$ cat src/rtl/snes_pkg.sv
// Shared definitions for the SNES controller reader family.
// Contents: the frame FSM state type, the button bit positions within a
// port's button word (bit 0 = B ... bit 11 = R), and the default timing for
// a 25 MHz system clock.
package snes_pkg;

  typedef enum logic [2:0] {
    IDLE,
    LATCH,
    LOW,
    HIGH,
    DONE
  } state_t;

  localparam int unsigned BTN_B      = 0;
  localparam int unsigned BTN_Y      = 1;
  localparam int unsigned BTN_SELECT = 2;
  localparam int unsigned BTN_START  = 3;
  localparam int unsigned BTN_UP     = 4;
  localparam int unsigned BTN_DOWN   = 5;
  localparam int unsigned BTN_LEFT   = 6;
  localparam int unsigned BTN_RIGHT  = 7;
  localparam int unsigned BTN_A      = 8;
  localparam int unsigned BTN_X      = 9;
  localparam int unsigned BTN_L      = 10;
  localparam int unsigned BTN_R      = 11;

  localparam int unsigned DEF_N_BITS    = 16;
  localparam int unsigned DEF_N_BTN     = 12;
  localparam int unsigned DEF_LATCH_CYC = 300;     // 12 us
  localparam int unsigned DEF_HALF_CYC  = 150;     // 6 us
  localparam int unsigned DEF_POLL_CYC  = 416667;  // 60 Hz

endpackage

$ cat src/rtl/snes_port_capture.sv
// Per-port capture for one SNES pad.
// Synchronises the pad's serial data line, stores each sampled bit at the
// index supplied by the shared frame FSM, and on the done strobe publishes
// the button word, one-cycle pressed/released masks and the presence flag.
// Ports:
//   clk_25M, rst_n   - clock, asynchronous active-low reset
//   data_in          - raw serial data from the pad
//   sample_en        - store the synchronised bit into raw[bit_idx]
//   bit_idx          - bit position of the current serial bit
//   done_stb         - end of frame: evaluate ID bits and update outputs
//   btn              - button state, 1 = pressed
//   pressed/released - one-cycle event masks
//   present          - ID bits matched on the last frame
module snes_port_capture
  import snes_pkg::*;
#(
  parameter int unsigned N_BITS = DEF_N_BITS,
  parameter int unsigned N_BTN  = DEF_N_BTN,
  parameter int unsigned IDX_W  = 4,
  parameter bit          ACTIVE_LOW = 1'b1,
  parameter logic [N_BITS-N_BTN-1:0] ID_PATTERN = '1
) (
  input  logic             clk_25M,
  input  logic             rst_n,
  input  logic             data_in,
  input  logic             sample_en,
  input  logic [IDX_W-1:0] bit_idx,
  input  logic             done_stb,
  output logic [N_BTN-1:0] btn,
  output logic [N_BTN-1:0] pressed,
  output logic [N_BTN-1:0] released,
  output logic             present
);

  logic [1:0]        sync_q;
  logic [N_BITS-1:0] raw_q;
  logic              id_ok;
  logic [N_BTN-1:0]  new_btn;

  always_comb begin
    id_ok   = (raw_q[N_BITS-1:N_BTN] == ID_PATTERN);
    new_btn = ACTIVE_LOW ? ~raw_q[N_BTN-1:0] : raw_q[N_BTN-1:0];
  end

  always_ff @(posedge clk_25M or negedge rst_n) begin
    if (!rst_n) begin
      sync_q   <= '0;
      raw_q    <= '0;
      btn      <= '0;
      pressed  <= '0;
      released <= '0;
      present  <= 1'b0;
    end else begin
      sync_q <= {sync_q[0], data_in};
      if (sample_en) begin
        raw_q[bit_idx] <= sync_q[1];
      end
      if (done_stb) begin
        present <= id_ok;
        if (id_ok) begin
          btn      <= new_btn;
          pressed  <= new_btn & ~btn;
          released <= ~new_btn & btn;
        end else begin
          // Unplugged pad: everything that was held reads as released.
          btn      <= '0;
          pressed  <= '0;
          released <= btn;
        end
      end else begin
        pressed  <= '0;
        released <= '0;
      end
    end
  end

endmodule

$ cat src/rtl/snes_multi_reader.sv
// Multi-port SNES controller reader.
// All pads share one latch and one serial clock; each has its own data line.
// A frame is: latch pulse, then N_BITS serial clock periods (low then high),
// then a single DONE cycle in which every port's outputs update together.
// Ports:
//   clk_25M, rst_n  - clock, asynchronous active-low reset
//   enable          - auto-poll every POLL_CYC cycles
//   poll_req        - one-cycle request for an immediate frame
//   SNES_Data       - serial data, one bit per port
//   SNES_Latch      - shared latch, SNES_clk_1 - shared serial clock (idle high)
//   btn_output      - button state, port p at [p*N_BTN +: N_BTN], 1 = pressed
//   btn_pressed     - one-cycle 0->1 mask, btn_released - one-cycle 1->0 mask
//   present         - per-port ID check result from the last frame
//   frame_valid     - strobe during the cycle the outputs are fresh
//   busy            - a frame is in progress
module snes_multi_reader
  import snes_pkg::*;
#(
  parameter int unsigned N_PORTS   = 2,
  parameter int unsigned N_BITS    = DEF_N_BITS,
  parameter int unsigned N_BTN     = DEF_N_BTN,
  parameter int unsigned LATCH_CYC = DEF_LATCH_CYC,
  parameter int unsigned HALF_CYC  = DEF_HALF_CYC,
  parameter int unsigned POLL_CYC  = DEF_POLL_CYC,
  parameter bit          ACTIVE_LOW = 1'b1,
  parameter logic [N_BITS-N_BTN-1:0] ID_PATTERN = 4'b1111
) (
  input  logic                     clk_25M,
  input  logic                     rst_n,
  input  logic                     enable,
  input  logic                     poll_req,
  input  logic [N_PORTS-1:0]       SNES_Data,
  output logic                     SNES_Latch,
  output logic                     SNES_clk_1,
  output logic [N_PORTS*N_BTN-1:0] btn_output,
  output logic [N_PORTS*N_BTN-1:0] btn_pressed,
  output logic [N_PORTS*N_BTN-1:0] btn_released,
  output logic [N_PORTS-1:0]       present,
  output logic                     frame_valid,
  output logic                     busy
);

  localparam int unsigned CYC_MAX = (LATCH_CYC > HALF_CYC) ? LATCH_CYC : HALF_CYC;
  localparam int unsigned CNT_W   = (CYC_MAX > 1) ? $clog2(CYC_MAX) : 1;
  localparam int unsigned POLL_W  = (POLL_CYC > 1) ? $clog2(POLL_CYC) : 1;
  localparam int unsigned IDX_W   = (N_BITS > 1) ? $clog2(N_BITS) : 1;

  state_t              state, state_nx;
  logic [CNT_W-1:0]    cyc_cnt;
  logic [IDX_W-1:0]    bit_idx;
  logic [POLL_W-1:0]   poll_cnt;
  logic                pending;
  logic                poll_wrap;
  logic                start;
  logic                half_last;
  logic                sample_en;
  logic                done_stb;

  always_comb begin
    poll_wrap = enable && (poll_cnt == POLL_W'(POLL_CYC - 1));
    // A request coinciding with the wrap is a single start.
    start     = poll_wrap || poll_req;
    half_last = (cyc_cnt == CNT_W'(HALF_CYC - 1));
  end

  always_ff @(posedge clk_25M or negedge rst_n) begin
    if (!rst_n) begin
      state    <= IDLE;
      cyc_cnt  <= '0;
      bit_idx  <= '0;
      poll_cnt <= '0;
      pending  <= 1'b0;
    end else begin
      state <= state_nx;

      if (!enable || poll_wrap) begin
        poll_cnt <= '0;
      end else begin
        poll_cnt <= poll_cnt + 1'b1;
      end

      // In IDLE any held request is consumed by the start it triggers.
      if (state == IDLE) begin
        pending <= 1'b0;
      end else if (start) begin
        pending <= 1'b1;
      end

      if (state_nx != state) begin
        cyc_cnt <= '0;
      end else begin
        cyc_cnt <= cyc_cnt + 1'b1;
      end

      if (state == LATCH) begin
        bit_idx <= '0;
      end else if (state == HIGH && state_nx == LOW) begin
        bit_idx <= bit_idx + 1'b1;
      end
    end
  end

  always_comb begin
    state_nx  = state;
    sample_en = 1'b0;
    done_stb  = 1'b0;
    case (state)
      IDLE: begin
        if (start || pending) state_nx = LATCH;
      end
      LATCH: begin
        if (cyc_cnt == CNT_W'(LATCH_CYC - 1)) state_nx = LOW;
      end
      LOW: begin
        if (half_last) begin
          sample_en = 1'b1;
          state_nx  = HIGH;
        end
      end
      HIGH: begin
        if (half_last) begin
          if (bit_idx == IDX_W'(N_BITS - 1)) begin
            done_stb = 1'b1;
            state_nx = DONE;
          end else begin
            state_nx = LOW;
          end
        end
      end
      DONE:    state_nx = IDLE;
      default: state_nx = IDLE;
    endcase
  end

  // Capture registers load on the edge into DONE, so the fresh outputs and
  // frame_valid coincide during the DONE cycle.
  assign SNES_Latch  = (state == LATCH);
  assign SNES_clk_1  = (state != LOW);
  assign busy        = (state != IDLE);
  assign frame_valid = (state == DONE);

  for (genvar p = 0; p < N_PORTS; p++) begin : g_port
    snes_port_capture #(
      .N_BITS     (N_BITS),
      .N_BTN      (N_BTN),
      .IDX_W      (IDX_W),
      .ACTIVE_LOW (ACTIVE_LOW),
      .ID_PATTERN (ID_PATTERN)
    ) u_capture (
      .clk_25M   (clk_25M),
      .rst_n     (rst_n),
      .data_in   (SNES_Data[p]),
      .sample_en (sample_en),
      .bit_idx   (bit_idx),
      .done_stb  (done_stb),
      .btn       (btn_output[p*N_BTN +: N_BTN]),
      .pressed   (btn_pressed[p*N_BTN +: N_BTN]),
      .released  (btn_released[p*N_BTN +: N_BTN]),
      .present   (present[p])
    );
  end

endmodule

$ cat config.mk
export PLATFORM = asap7
export DESIGN_NAME = snes_multi_reader
export DESIGN_NICKNAME = d
export VERILOG_FILES = /design/src/rtl/snes_pkg.sv /design/src/rtl/snes_port_capture.sv /design/src/rtl/snes_multi_reader.sv
export SDC_FILE = /design/constraint.sdc
export NUM_CORES = 1
export LEC_CHECK = 0
export BUFFER_PORTS_ARGS = -buffer_cell BUFx4_ASAP7_75t_R
export CAP_MARGIN = 15
export CORE_MARGIN = 1
export CORE_UTILIZATION = 35
export CORNER = BC
export DETAILED_ROUTE_END_ITERATION = 6
export PLACE_DENSITY = 0.55
export SKIP_LAST_GASP = 1
export SYNTH_ARGS = -nofsm -noshare
export SYNTH_HDL_FRONTEND = slang
export SYNTH_HIERARCHICAL = 1
export SYNTH_MINIMUM_KEEP_SIZE = 0
export SYNTH_SLANG_ARGS = --single-unit
$ cat constraint.sdc
# times in ps, capacitances in fF
create_clock -name clk_25M -period 410 [get_ports clk_25M]
set_clock_uncertainty 15 [all_clocks]
set_input_delay 41 -clock clk_25M [delete_from_list [all_inputs] [get_ports clk_25M]]
set_output_delay 41 -clock clk_25M [all_outputs]
set_load 1 [all_outputs]
### Yosys cells after proc, flatten, opt, wreduce, memory -nomap -nowiden

Cells that the tools add are included.

| operators by class | value |
|---|---|
| $add $sub $neg | 3 |
| $lt $le $gt $ge | 2 |
| equality and inequality tests | 13 |
| multiplexer cells | 31 |
| bitwise operators | 10 |
| reductions and logical operators | 11 |

Operators by type and width:

| operator | number |
|---|---|
| $mux 12 | 10 |
| $not 12->12 | 6 |
| $and 12x12->12 | 4 |
| $bwmux 16 | 2 |
| $add 19x1->19 const B | 1 |
| $eq 19x19->1 const B | 1 |
| $mux 19 | 1 |
| $mux 3 | 5 |
| $eq 4x4->1 const B | 3 |
| $pmux 3 s4 | 1 |
| $add 9x1->9 const B | 1 |
| $eq 3x2->1 const B | 3 |
| $eq 9x8->1 const B | 1 |
| $eq 9x9->1 const B | 1 |
| $mux 9 | 1 |
| $mux 1 | 8 |
| $mux 4 | 2 |
| $lt 4x5->1 const B | 1 |
| $add 4x1->4 const B | 1 |
| $demux 1 s4 | 1 |
| $ge 4x1->1 const B | 1 |
| $reduce_bool 2->1 | 2 |
| $eq 3x1->1 const B | 1 |
| $eq 3x3->1 const B | 1 |
| 7 further kinds | 11 |

| word-level totals | value |
|---|---|
| register bits after elaboration | 146 |
| input port bits | 6 |
| output and inout bits | 78 |
| logic and storage cells | 87 |

### Logic depth before layout (Yosys ltp)

Gate-level depths: netlist of the first run.

| depth | value |
|---|---|
| depth after elaboration | 10 |
| mapped depth | 8 |
| mapped depth without buffers | 7 |

### Modules after synthesis

The synthesis of the first run kept the hierarchy.

By module, submodules not included:

| module | instances | cells each | area an instance (um^2) | sequential area each (um^2) |
|---|---|---|---|---|
| snes_port_capture | 2 | 217 | 35.021 | 20.849 |
| snes_multi_reader | 1 | 188 | 27.746 | 13.647 |

### Worst setup path before layout of the first run

No wires, ideal clock.

| timing path | value |
|---|---|
| kind | register to register |
| from | reg poll_cnt[0] |
| to | reg poll_cnt[18] |
| library setup time | 14.6 ps |
| arrival time | 253.3 ps |
| setup slack | 127.1 ps |
| stages on the path, launching flop included | 7 |
| buffers on the path | 0 |
| clock period less this slack | 282.9 ps |
| cells stage by stage | DFFASRHQNx1 -> OR5x1 -> OR5x1 -> OR4x2 -> OR4x2 -> XOR2x2 -> AND2x2 |

| between the ends | value |
|---|---|
| cells in the longest elaborated chain, start to end | 4 |
| elaborated cells between the ends (all ways) | 5 |

RTL lines:

| what | line | source |
|---|---|---|
| start, declared | snes_multi_reader.sv:51 | `logic [POLL_W-1:0] poll_cnt;` |
| start signal, assigned | snes_multi_reader.sv:79 | `poll_cnt <= poll_cnt + 1'b1;` |
| parallel branches: the longest is 3 deep, another holds $add 19x1->19 | n/a |  |
| $mux 19 * | snes_multi_reader.sv:76 | `if (!enable \|\| poll_wrap) begin` |

Every way passes the cells marked *.
A chain may end at the register's enable or synchronous reset.

### Worst setup path after layout of the first run

Ends and elaborated chain as after synthesis.

==> results.txt, run 1 <==
die area = 350.3 µm²
Simple-Gate Fraction of Synth Area = 0.2247
CTS Sinks = 146
Adder-Cell Fraction of Synth Area = 0
GR peak layer = M2
FF-to-FF Start = poll_cnt[0]
Min-Delay Endpoint = poll_cnt[5]
CTS tree = built
maximum clock path buffer count = 2
Starting Density = 0.3558
final WL = 1.693 mm
PortBufs = 83
Crit path largest cell delay = 57 ps
Final Slew Violations = 0
crit path capture type = flop
Worst Path Arrival = 328 ps
relative slew slack = 0.4459
Fin. Hold Viols = 0
Pleak = 0.05647 µW
I/O pin cnt = 84
CP top delay family = simple AND/OR/NAND/NOR gates
first-pass GRT wire length = 2.765 mm
Synth Area per Inst = 0.1572 µm²
Crit path required time = 443 ps
Setup Viol. Count Final = 0
Clock Latency Late Sink = 63 ps
Max-Cap Viols = 0
CP bufs+invs = 0
share of layout cells above drive strength 1 = 0.2311
count of cell types in the netlist = 31
Antenna Cells = 0
Syn Inst Count = 622
gr usage total = 0.06095
setup bufs post-CTS = 0
Ys Warns = 34
Root Buffer = BUFx4
startpoint types = flop
fin crit share = 0.7192
Crit Path Max Fanout = 6
RSZ-0062 raised after global routing = false
Async SR Flop Fraction = 1.000
violation count after the first detailed-route iteration = 181
slowest CP cell = DFFASRHQNx1
vias = 6127
hold path start = enable
post-synthesis compound-gate area fraction = 0.1267
Peak VDD IR = 2.429 mV
Synth area leaders = DFFASRHQNx1 (57%), AND3x1 (8.9%), NAND2x1 (4.7%), INVx1 (4.5%), AOI211x1 (4.3%)
Synth Flop Type = DFFASRHQNx1
number of global-route vias before repair = 5586
net count reported at finish = 867
largest family of logic cells by synthesized area = simple AND/OR/NAND/NOR gates
M4 Track Usage GR = 0.02043
total power = 865.7 µW
worst reg2reg path depth = 6
Rows = 61
Die Span Y = 18.72 µm
clock-pin slew on the worst setup and hold paths = 13 ps
Hold Crit Class = input port to flop
sequential share of the synthesized area = 0.5660
reg2reg setup slack = 115 ps
top cell type's share of synthesized area = 0.5660
DR DRC count = 0
M3 GRT Util = 0.1125
Detail Route Antenna Nets = 0
leading area contributor after synthesis = DFFASRHQNx1
Placed Area = 114.5 µm²
commonest non-fill, non-tap cells in the layout = DFFASRHQNx1 (146), TIEHIx1 (146), INVx1 (101)
minimum clock period = 294.9 ps
Post-DP HPWL = 1.169 mm
Power Density = 7079 nW/µm²
WL per Instance = 1.700 µm
setup TNS = 0 ps
status = finished, final reports clean
XOR/XNOR share of the synthesized area = 0.01476
worst-path cell chain = OR5x1, OR5x1, OR4x2, OR4x2, XOR2x2, AND2x2
Util after Layout = 0.4450
area delta synth->final = 25.06%
mapped cell area = 97.79 µm²
global route total overflow = 0
M2 usage = 0.1530
CTS buffer count = 17
core footprint = 274.8 µm²
fmax = 3391 MHz
critical path type = flop to flop
Worst-Margin Slew = 177.3 ps
TritonRoute pass-1 iters = 3
Die W = 18.72 µm
H-tree lvl count = 4
Worst R2R End = poll_cnt[18]
via/cell ratio = 6.152
routability congestion estimate = 0.5210
cell depth of the worst setup path = 6
worst hold path cell count = 4
largest net degree at the start of global routing = 72
design area = 122.3 µm²
#FFs+latches synth = 146
final cells by class:
| class | count | area (µm²) |
|---|---|---|
| tie cells | 146 | 6.386 |
| well taps | 122 | 3.558 |
| flip-flops and latches | 146 | 55.35 |
| inverters | 101 | 4.418 |
| repair buffers | 102 | 9.987 |
| multi-input cells | 347 | 35.81 |
| clock buffers | 18 | 3.441 |
| fillers | 1431 | 152.5 |
| clock inverters | 14 | 3.353 |
Yosys cell counts (2+ instances only):
cell           n
AO21x1        31
OA211x2        3
AOI211x1      24
AOI21x1       32
BUFx4f         2
AND3x2        18
TIEHIx1        3
OR4x1          5
BUFx3          2
OAI21x1        9
NOR3x2         2
OR4x2          2
NOR2x1         7
OA21x2         2
AND3x1       100
BUFx2         19
DFFASRHQNx1  146
OR3x1         12
OR3x4          3
XOR2x2         9
INVx1        101
OR2x2         11
OR5x1          5
AND2x4         2
NAND2x1       52
BUFx6f         2
AND2x2        14
power by group:
group	switching [µW]	internal (µW)	total [µW]	leakage, µW
Sequential	3.46	301	305	0.0148
Clock	262	266	528	0.00461
Combinational	26.0	6.57	32.6	0.0371
stage by stage:
step	instances	hold WS (ps)	setup WS, ps
floorplan	765	9.097	127.1
global placement	950	16.44	121.2
detailed placement	950	16.46	118.8
CTS	994	0.5572	116.4
global route	996	2.913	108.7
finish	996	6.647	115.1
cell families after synthesis:
logic type	count (synthesis)
and+or+nand+nor	236
DFF	146
buffers and inverters	126
AOI/OAI and AO/OA	102
xor gates and xnor gates	9
other	3
registers in the layout, indices dropped and copies added (netlist names):
name	flops
g_port.u_capture/released	24
g_port.u_capture/raw_q	32
poll_cnt	19
bit_idx	4
g_port.u_capture/sync_q	4
pending	1
cyc_cnt	9
g_port.u_capture/present	2
state	3
g_port.u_capture/pressed	24
g_port.u_capture/btn	24
how the worst max path moves through the flow:
stage | from | end | slack (ps)
floorplan | poll_cnt[0] | poll_cnt[18] | 127
CTS | poll_cnt[0] | poll_cnt[18] | 116
global route | cyc_cnt[0] | g_port[0].u_capture/pressed[9] | 109
global placement | poll_cnt[0] | poll_cnt[18] | 121
detailed placement | poll_cnt[0] | poll_cnt[18] | 119
finish | poll_cnt[0] | poll_cnt[18] | 115
worst min-delay path, stage by stage:
cell    delay (ps)
BUFx2           10
BUFx4           18
BUFx2           15
AND3x1          11
layer usage:
metal | wire length, µm | up-vias
M1 | - | 2379
M2 | 747 | 3477
M3 | 790 | 220
M4 | 115 | 51
M5 | 40 | 0
M6 | 0 | 0
M7 | 0 | -
timing repair:
| item | 4_1_cts | 5_1_grt |
|---|---|---|
| resized for setup | 0 | 0 |
| endpoints found under the hold margin | 41 | 2 |
| hold buffers | 12 | 2 |
Note: power is estimated with default switching activity, not from simulation.
==> run 2, diff against run 1 <==
- clock period: 410 -> 310 ps (I/O delays scaled with it)
==> results.txt, run 2 (synthesized netlist as in run 1, its figures left out) <==
Sequential Power Share = 0.352 (about the same)
relative slew slack = 0.3230 (-0.1229)
Power Density = 9311 nW/µm² (+32%)
post-CTS sizing = 0 (unchanged)
PortBufs = 83 (unchanged)
core footprint = 274.8 µm² (unchanged)
net count reported at finish = 874 (+0.81%)
via/cell ratio = 6.102 (-0.81%)
RSZ-0062 raised after global routing = false
Finished Layout Cells = 1003 (+0.70%)
Crit path largest cell delay = 54 ps (-2 ps)
Hold Crit Class = input port to asynchronous set/reset pin
Clock Power Share = 0.608 (-0.002)
status = finished, final reports clean
Die W = 18.72 µm (unchanged)
Root Buffer = BUFx4
commonest non-fill, non-tap cells in the layout = DFFASRHQNx1 (146), TIEHIx1 (146), INVx1 (101)
Setup Viol. Count Final = 0 (unchanged)
first-pass GRT wire length = 2.720 mm (-1.6%)
fin crit share = 0.9013 (+0.1821)
total power = 1144 µW (+32%)
Sw Share = 0.3363 (about the same)
DR DRC count = 0 (unchanged)
Worst R2R End = poll_cnt[18]
internal power = 759.3 µW (+32%)
startpoint types = flop
CTS tree = built
setup bufs post-CTS = 0 (unchanged)
Die Span Y = 18.72 µm (unchanged)
global route total overflow = 0 (unchanged)
fmax = 3579 MHz (+5.5%)
post-route setup slack = 30.61 ps (-84.53 ps)
area delta synth->final = 25.66%
Crit path required time = 343 ps (-100 ps)
Peak VDD IR = 3.645 mV (+50%)
Net Switching = 384.8 µW (+32%)
hold_buf cts = 18 (+6)
Fin. Hold Viols = 0 (unchanged)
max FFs per register = 32 (unchanged)
minimum clock period = 279.4 ps (-15.47 ps)
clock-pin slew on the worst setup and hold paths = 15 ps (about the same)
maximum clock path buffer count = 2 (unchanged)
routability congestion estimate = 0.5066 (-2.8%)
critical path type = flop to flop
share of layout cells above drive strength 1 = 0.2372 (+0.006109)
number of global-route vias before repair = 5529 (-1.0%)
CTS Sinks = 146 (unchanged)
vias = 6120 (-0.11%)
Worst Path Arrival = 313 ps (-15 ps)
Pleak = 0.05703 µW (+0.99%)
final WL = 1.685 mm (-0.47%)
TritonRoute pass-1 iters = 4 (+1)
largest net degree at the start of global routing = 60 (-17%)
worst-path cell chain = OR5x1, OR5x1, OR4x2, OR4x2, XOR2x2, AND2x2
Max-Cap Viols = 0 (unchanged)
CTS buffer count = 17 (unchanged)
Antenna Cells = 0 (unchanged)
reg2reg setup slack = 31 ps (-85 ps)
violation count after the first detailed-route iteration = 141 (-22%)
WL per Instance = 1.680 µm (-1.2%)
Starting Density = 0.3558 (unchanged)
Comb pwr share = 0.040 (+0.002)
design area = 122.9 µm² (+0.48%)
worst reg2reg path depth = 6 (unchanged)
Filler cells = 1416 (-1.0%)
Rows = 61 (unchanged)
Placed Area = 114.8 µm² (+0.28%)
dpl ws = 33.42 ps (-85.42 ps)
largest reg by FF count = g_port.u_capture/raw_q
die area = 350.3 µm² (unchanged)
Cells after DPL = 953 (+0.32%)
Detail Route Antenna Nets = 0 (unchanged)
gr usage total = 0.06023 (-0.0007146)
slowest CP cell = DFFASRHQNx1
crit path capture type = flop
Worst-Margin Slew = 216.7 ps (+39.33 ps)
setup TNS = 0 ps (unchanged)
Post-DP HPWL = 1.160 mm (-0.76%)
Final Slew Violations = 0 (unchanged)
Clock Latency Late Sink = 63 ps (about the same)
FF-to-FF Start = poll_cnt[1]
I/O pin cnt = 84 (unchanged)
Crit Path Max Fanout = 5 (-1)
H-tree lvl count = 4 (unchanged)
==> run 2: changes by cell type in the layout (fill, tap and decap cells not counted), sizes merged <==
cell,delta
BUF,+7
==> run 2: through the flow <==
step,util,hold slack [ps]
3_5_place_dp,0.4177,16.42
4_1_cts,0.4471,2.508
2_1_floorplan,-,-0.9035
3_3_place_gp,0.4177,16.36
6_report,0.4471,3.188
5_1_grt,0.4471,1.628
==> run 2: critical path: cells and delay by family (launching register included) <==
kind             cells  cell delay [ps]
AND/OR/NAND/NOR      5              170
XOR/XNOR             1               25
flip-flops           1               54
==> run 2: worst max path at each step <==
stage / from / to / slack [ps]
finish: poll_cnt[1] / poll_cnt[18] / 31
global route: poll_cnt[1] / poll_cnt[18] / 25
CTS: poll_cnt[1] / poll_cnt[18] / 31
detailed placement: poll_cnt[1] / poll_cnt[18] / 33
global placement: poll_cnt[1] / poll_cnt[18] / 36
floorplan: poll_cnt[0] / poll_cnt[18] / 27
==> run 2: power by group through the flow <==
stage / Clock [µW] / Combinational, µW / Sequential, µW
floorplan: 0 / 22.9 / 412
global placement: 0 / 40.6 / 413
detailed placement: 0 / 40.5 / 413
CTS: 707 / 45.6 / 403
global route: 730 / 49.4 / 403
finish: 696 / 45.7 / 403
==> run 2: layout make-up <==
class / count / area (µm²) / share of cell area
timing repair buffer: 109 / 10.60 / 0.08626
inverter: 101 / 4.418 / 0.03595
tie: 146 / 6.386 / 0.05197
clock buffer: 18 / 3.441 / 0.02800
tap: 122 / 3.558 / 0.02895
clock inverter: 14 / 3.324 / 0.02705
sequential: 146 / 55.35 / 0.4504
multi-input combinational: 347 / 35.81 / 0.2914
==> run 2: layer usage <==
layer  GRT usage  wire length, µm  up-vias  share of wire
M6             0                0        0              0
M4       0.01885              114       52          0.068
M5       0.01879               45        0          0.027
M1             -                -     2392              -
M2        0.1495              751     3440           0.45
M3        0.1114              773      236           0.46
M7             0                0        -              0
==> run 3, diff against run 2 <==
- ABC_AREA: default -> 1
- clock period: 310 -> 340 ps (I/O delays scaled with it)
==> results.txt, run 3 <==
status = finished, final reports clean
Async SR Flop Fraction = 1.000 (unchanged)
core footprint = 348.1 µm² (+27%)
vias = 6790 (+11%)
CTS Sinks = 146 (unchanged)
commonest non-fill, non-tap cells in the layout = INVx1 (160), DFFASRHQNx1 (146), TIEHIx1 (146)
Pleak = 0.07089 µW (+24%)
maximum clock path buffer count = 2 (unchanged)
PortBufs = 83 (unchanged)
Setup Viol. Count Final = 0 (unchanged)
WL per Instance = 1.607 µm (-4.3%)
setup TNS = 0 ps (unchanged)
slowest CP cell = DFFASRHQNx1
largest reg by FF count = g_port.u_capture/raw_q
Fin. Hold Viols = 0 (unchanged)
leading area contributor after synthesis = DFFASRHQNx1
largest net degree at the start of global routing = 81 (+35%)
violation count after the first detailed-route iteration = 121 (-14%)
net count reported at finish = 1044 (+19%)
global route total overflow = 0 (unchanged)
worst-path cell chain = INVx2, AND2x2, NAND2x1, INVx1, AND4x2, BUFx6f, NOR2x1, AOI21x1
commonest non-fill, non-tap cell in the layout = INVx1
CTS buffer count = 17 (unchanged)
Peak VDD IR = 2.997 mV (-18%)
M2 wire length = 796 µm (+6.0%)
Root Buffer = BUFx4
setup bufs post-CTS = 0 (unchanged)
sequential share of the synthesized area = 0.4513 (-0.1147)
via/cell ratio = 5.725 (-6.2%)
final WL = 1.906 mm (+13%)
most common cell in the netlist = INVx1
Starting Density = 0.3523 (-0.003521)
Worst Path Arrival = 304 ps (-9 ps)
first-pass GRT wire length = 3.190 mm (+17%)
Final Slew Violations = 0 (unchanged)
gr usage total = 0.05730 (-0.002933)
post-CTS sizing = 0 (unchanged)
minimum clock period = 270.8 ps (-8.556 ps)
TritonRoute pass-1 iters = 3 (-1)
Synth area leaders = DFFASRHQNx1 (45%), NOR2x1 (6.6%), NOR3x1 (6.3%), INVx1 (5.7%), NAND3x1 (5.1%)
RSZ-0062 raised after global routing = false
#FFs+latches synth = 146 (unchanged)
Clock Latency Late Sink = 64 ps (about the same)
Rows = 69 (+13%)
critical path type = flop to flop
Crit path required time = 373 ps (+30 ps)
Antenna Cells = 0 (unchanged)
Post-synth top cells = INVx1 (160), DFFASRHQNx1 (146), NOR2x1 (93)
Worst-Margin Slew = 182.0 ps (-34.66 ps)
fin crit share = 0.7966 (-0.1047)
DR DRC count = 0 (unchanged)
startpoint types = flop
Crit path largest cell delay = 42 ps (-12 ps)
area delta synth->final = 18.24%
crit path capture type = flop
Crit Path Max Fanout = 54 (+49)
Syn Inst Count = 793 (+27%)
Finished Layout Cells = 1186 (+18%)
mapped cell area = 122.6 µm² (+25%)
Post-DP HPWL = 1.391 mm (+20%)
share of layout cells above drive strength 1 = 0.2510 (+0.01372)
count of cell types in the netlist = 34 (+9.7%)
I/O pin cnt = 84 (unchanged)
Cells after DPL = 1140 (+20%)
Detail Route Antenna Nets = 0 (unchanged)
total power = 1036 µW (-9.5%)
Power Density = 7144 nW/µm² (-23%)
Synth Flop Type = DFFASRHQNx1
Die W = 20.72 µm (+11%)
top cell type's share of synthesized area = 0.4513 (-0.1147)
fmax = 3692 MHz (+3.2%)
WL M4 = 117 µm (+2.6%)
Max-Cap Viols = 0 (unchanged)
routability congestion estimate = 0.5399 (+6.6%)
Synth Area per Inst = 0.1546 µm² (-1.6%)
CTS tree = built
relative slew slack = 0.4313 (+0.1083)
H-tree lvl count = 4 (unchanged)
clock-pin slew on the worst setup and hold paths = 11 ps (-3 ps)
Die Span Y = 20.72 µm (+11%)
die area = 429.2 µm² (+23%)
Hold Crit Class = input port to flop
hold_buf cts = 16 (-2)
WL M3 = 945 µm (+22%)
number of global-route vias before repair = 6545 (+18%)
max FFs per register = 32 (unchanged)
Ys Warns = 34 (unchanged)
run 3: changes by cell type after synthesis, sizes merged, moves of 22 or more:
cell	previous run	this run
NOR3	2	48
AO21	31	6
NOR2	7	109
AOI211	24	2
NAND3	1	60
OAI21	9	35
INV	101	181
AND3	118	21
run 3: path summary, 6_finish.rpt:
path	from	endpoint	slack (ps)	depth (start not counted)
worst min-delay path	poll_req	pending	7	5
min in group asynchronous	rst_n	g_port[0].u_capture/btn[8]	7	5
worst max register to register	bit_idx[2]	g_port[1].u_capture/btn[11]	69	8
worst min register to register	g_port[1].u_capture/sync_q[0]	g_port[1].u_capture/sync_q[1]	16	1
worst max-delay path	bit_idx[2]	g_port[1].u_capture/btn[11]	69	8
max in group asynchronous	rst_n	g_port[1].u_capture/released[9]	237	5
run 3: per-layer routing:
layer  vias up  share of wire  GRT usage
M7           -              0          0
M6           0              0          0
M5           0          0.024    0.01768
M4          58          0.061    0.01885
M3         193           0.50     0.1130
M2        3807           0.42     0.1317
M1        2732              -          -
run 3: metrics by stage:
step                area (µm²)  worst slack [ps]  hold slack (ps)    util
finish                   145.0             69.17            6.952  0.4166
global route             145.0             57.79            3.385  0.4166
CTS                      144.9             61.70            2.750  0.4164
detailed placement       138.8             66.79            16.11  0.3989
global placement         138.8             68.72            16.21  0.3989
floorplan                128.9             94.88            2.097       -
run 3: worst max-delay path: cells and delay by family, from the launching register on:
| family | cells | cell delay [ps] |
|---|---|---|
| buffers and inverters | 3 | 61 |
| AO/OA/AOI/OAI | 1 | 13 |
| flip-flops | 1 | 42 |
| AND/OR/NAND/NOR | 4 | 90 |
run 3: logic make-up (layout without fill, tap and decap cells):
family,count (synthesis),count (layout),synth area share
DFF,146,146,0.4513
other,3,146,0.001070
and+or+nand+nor,349,349,0.3635
AOI/OAI and AO/OA,83,83,0.07823
xor gates and xnor gates,9,9,0.01177
buffers and inverters,203,315,0.09416
run 3: cell type report:
| class | instances | area, µm² |
|---|---|---|
| Tie cell | 146 | 6.386 |
| Inverter | 181 | 8.442 |
| Multi-Input combinational cell | 441 | 55.62 |
| Fill cell | 1788 | 203.1 |
| Clock inverter | 7 | 0.5978 |
| Tap cell | 138 | 4.024 |
| Sequential cell | 146 | 55.35 |
| Timing Repair Buffer | 105 | 10.26 |
| Clock buffer | 22 | 4.316 |
run 3: power breakdown:
part | internal, µW | total [µW] | leakage [µW] | switching (µW)
logic | 8.38 | 45.7 | 0.0516 | 37.3
clock network | 366 | 624 | 0.00453 | 258
registers | 364 | 366 | 0.0148 | 2.14
total | 738 | 1040 | 0.0709 | 297
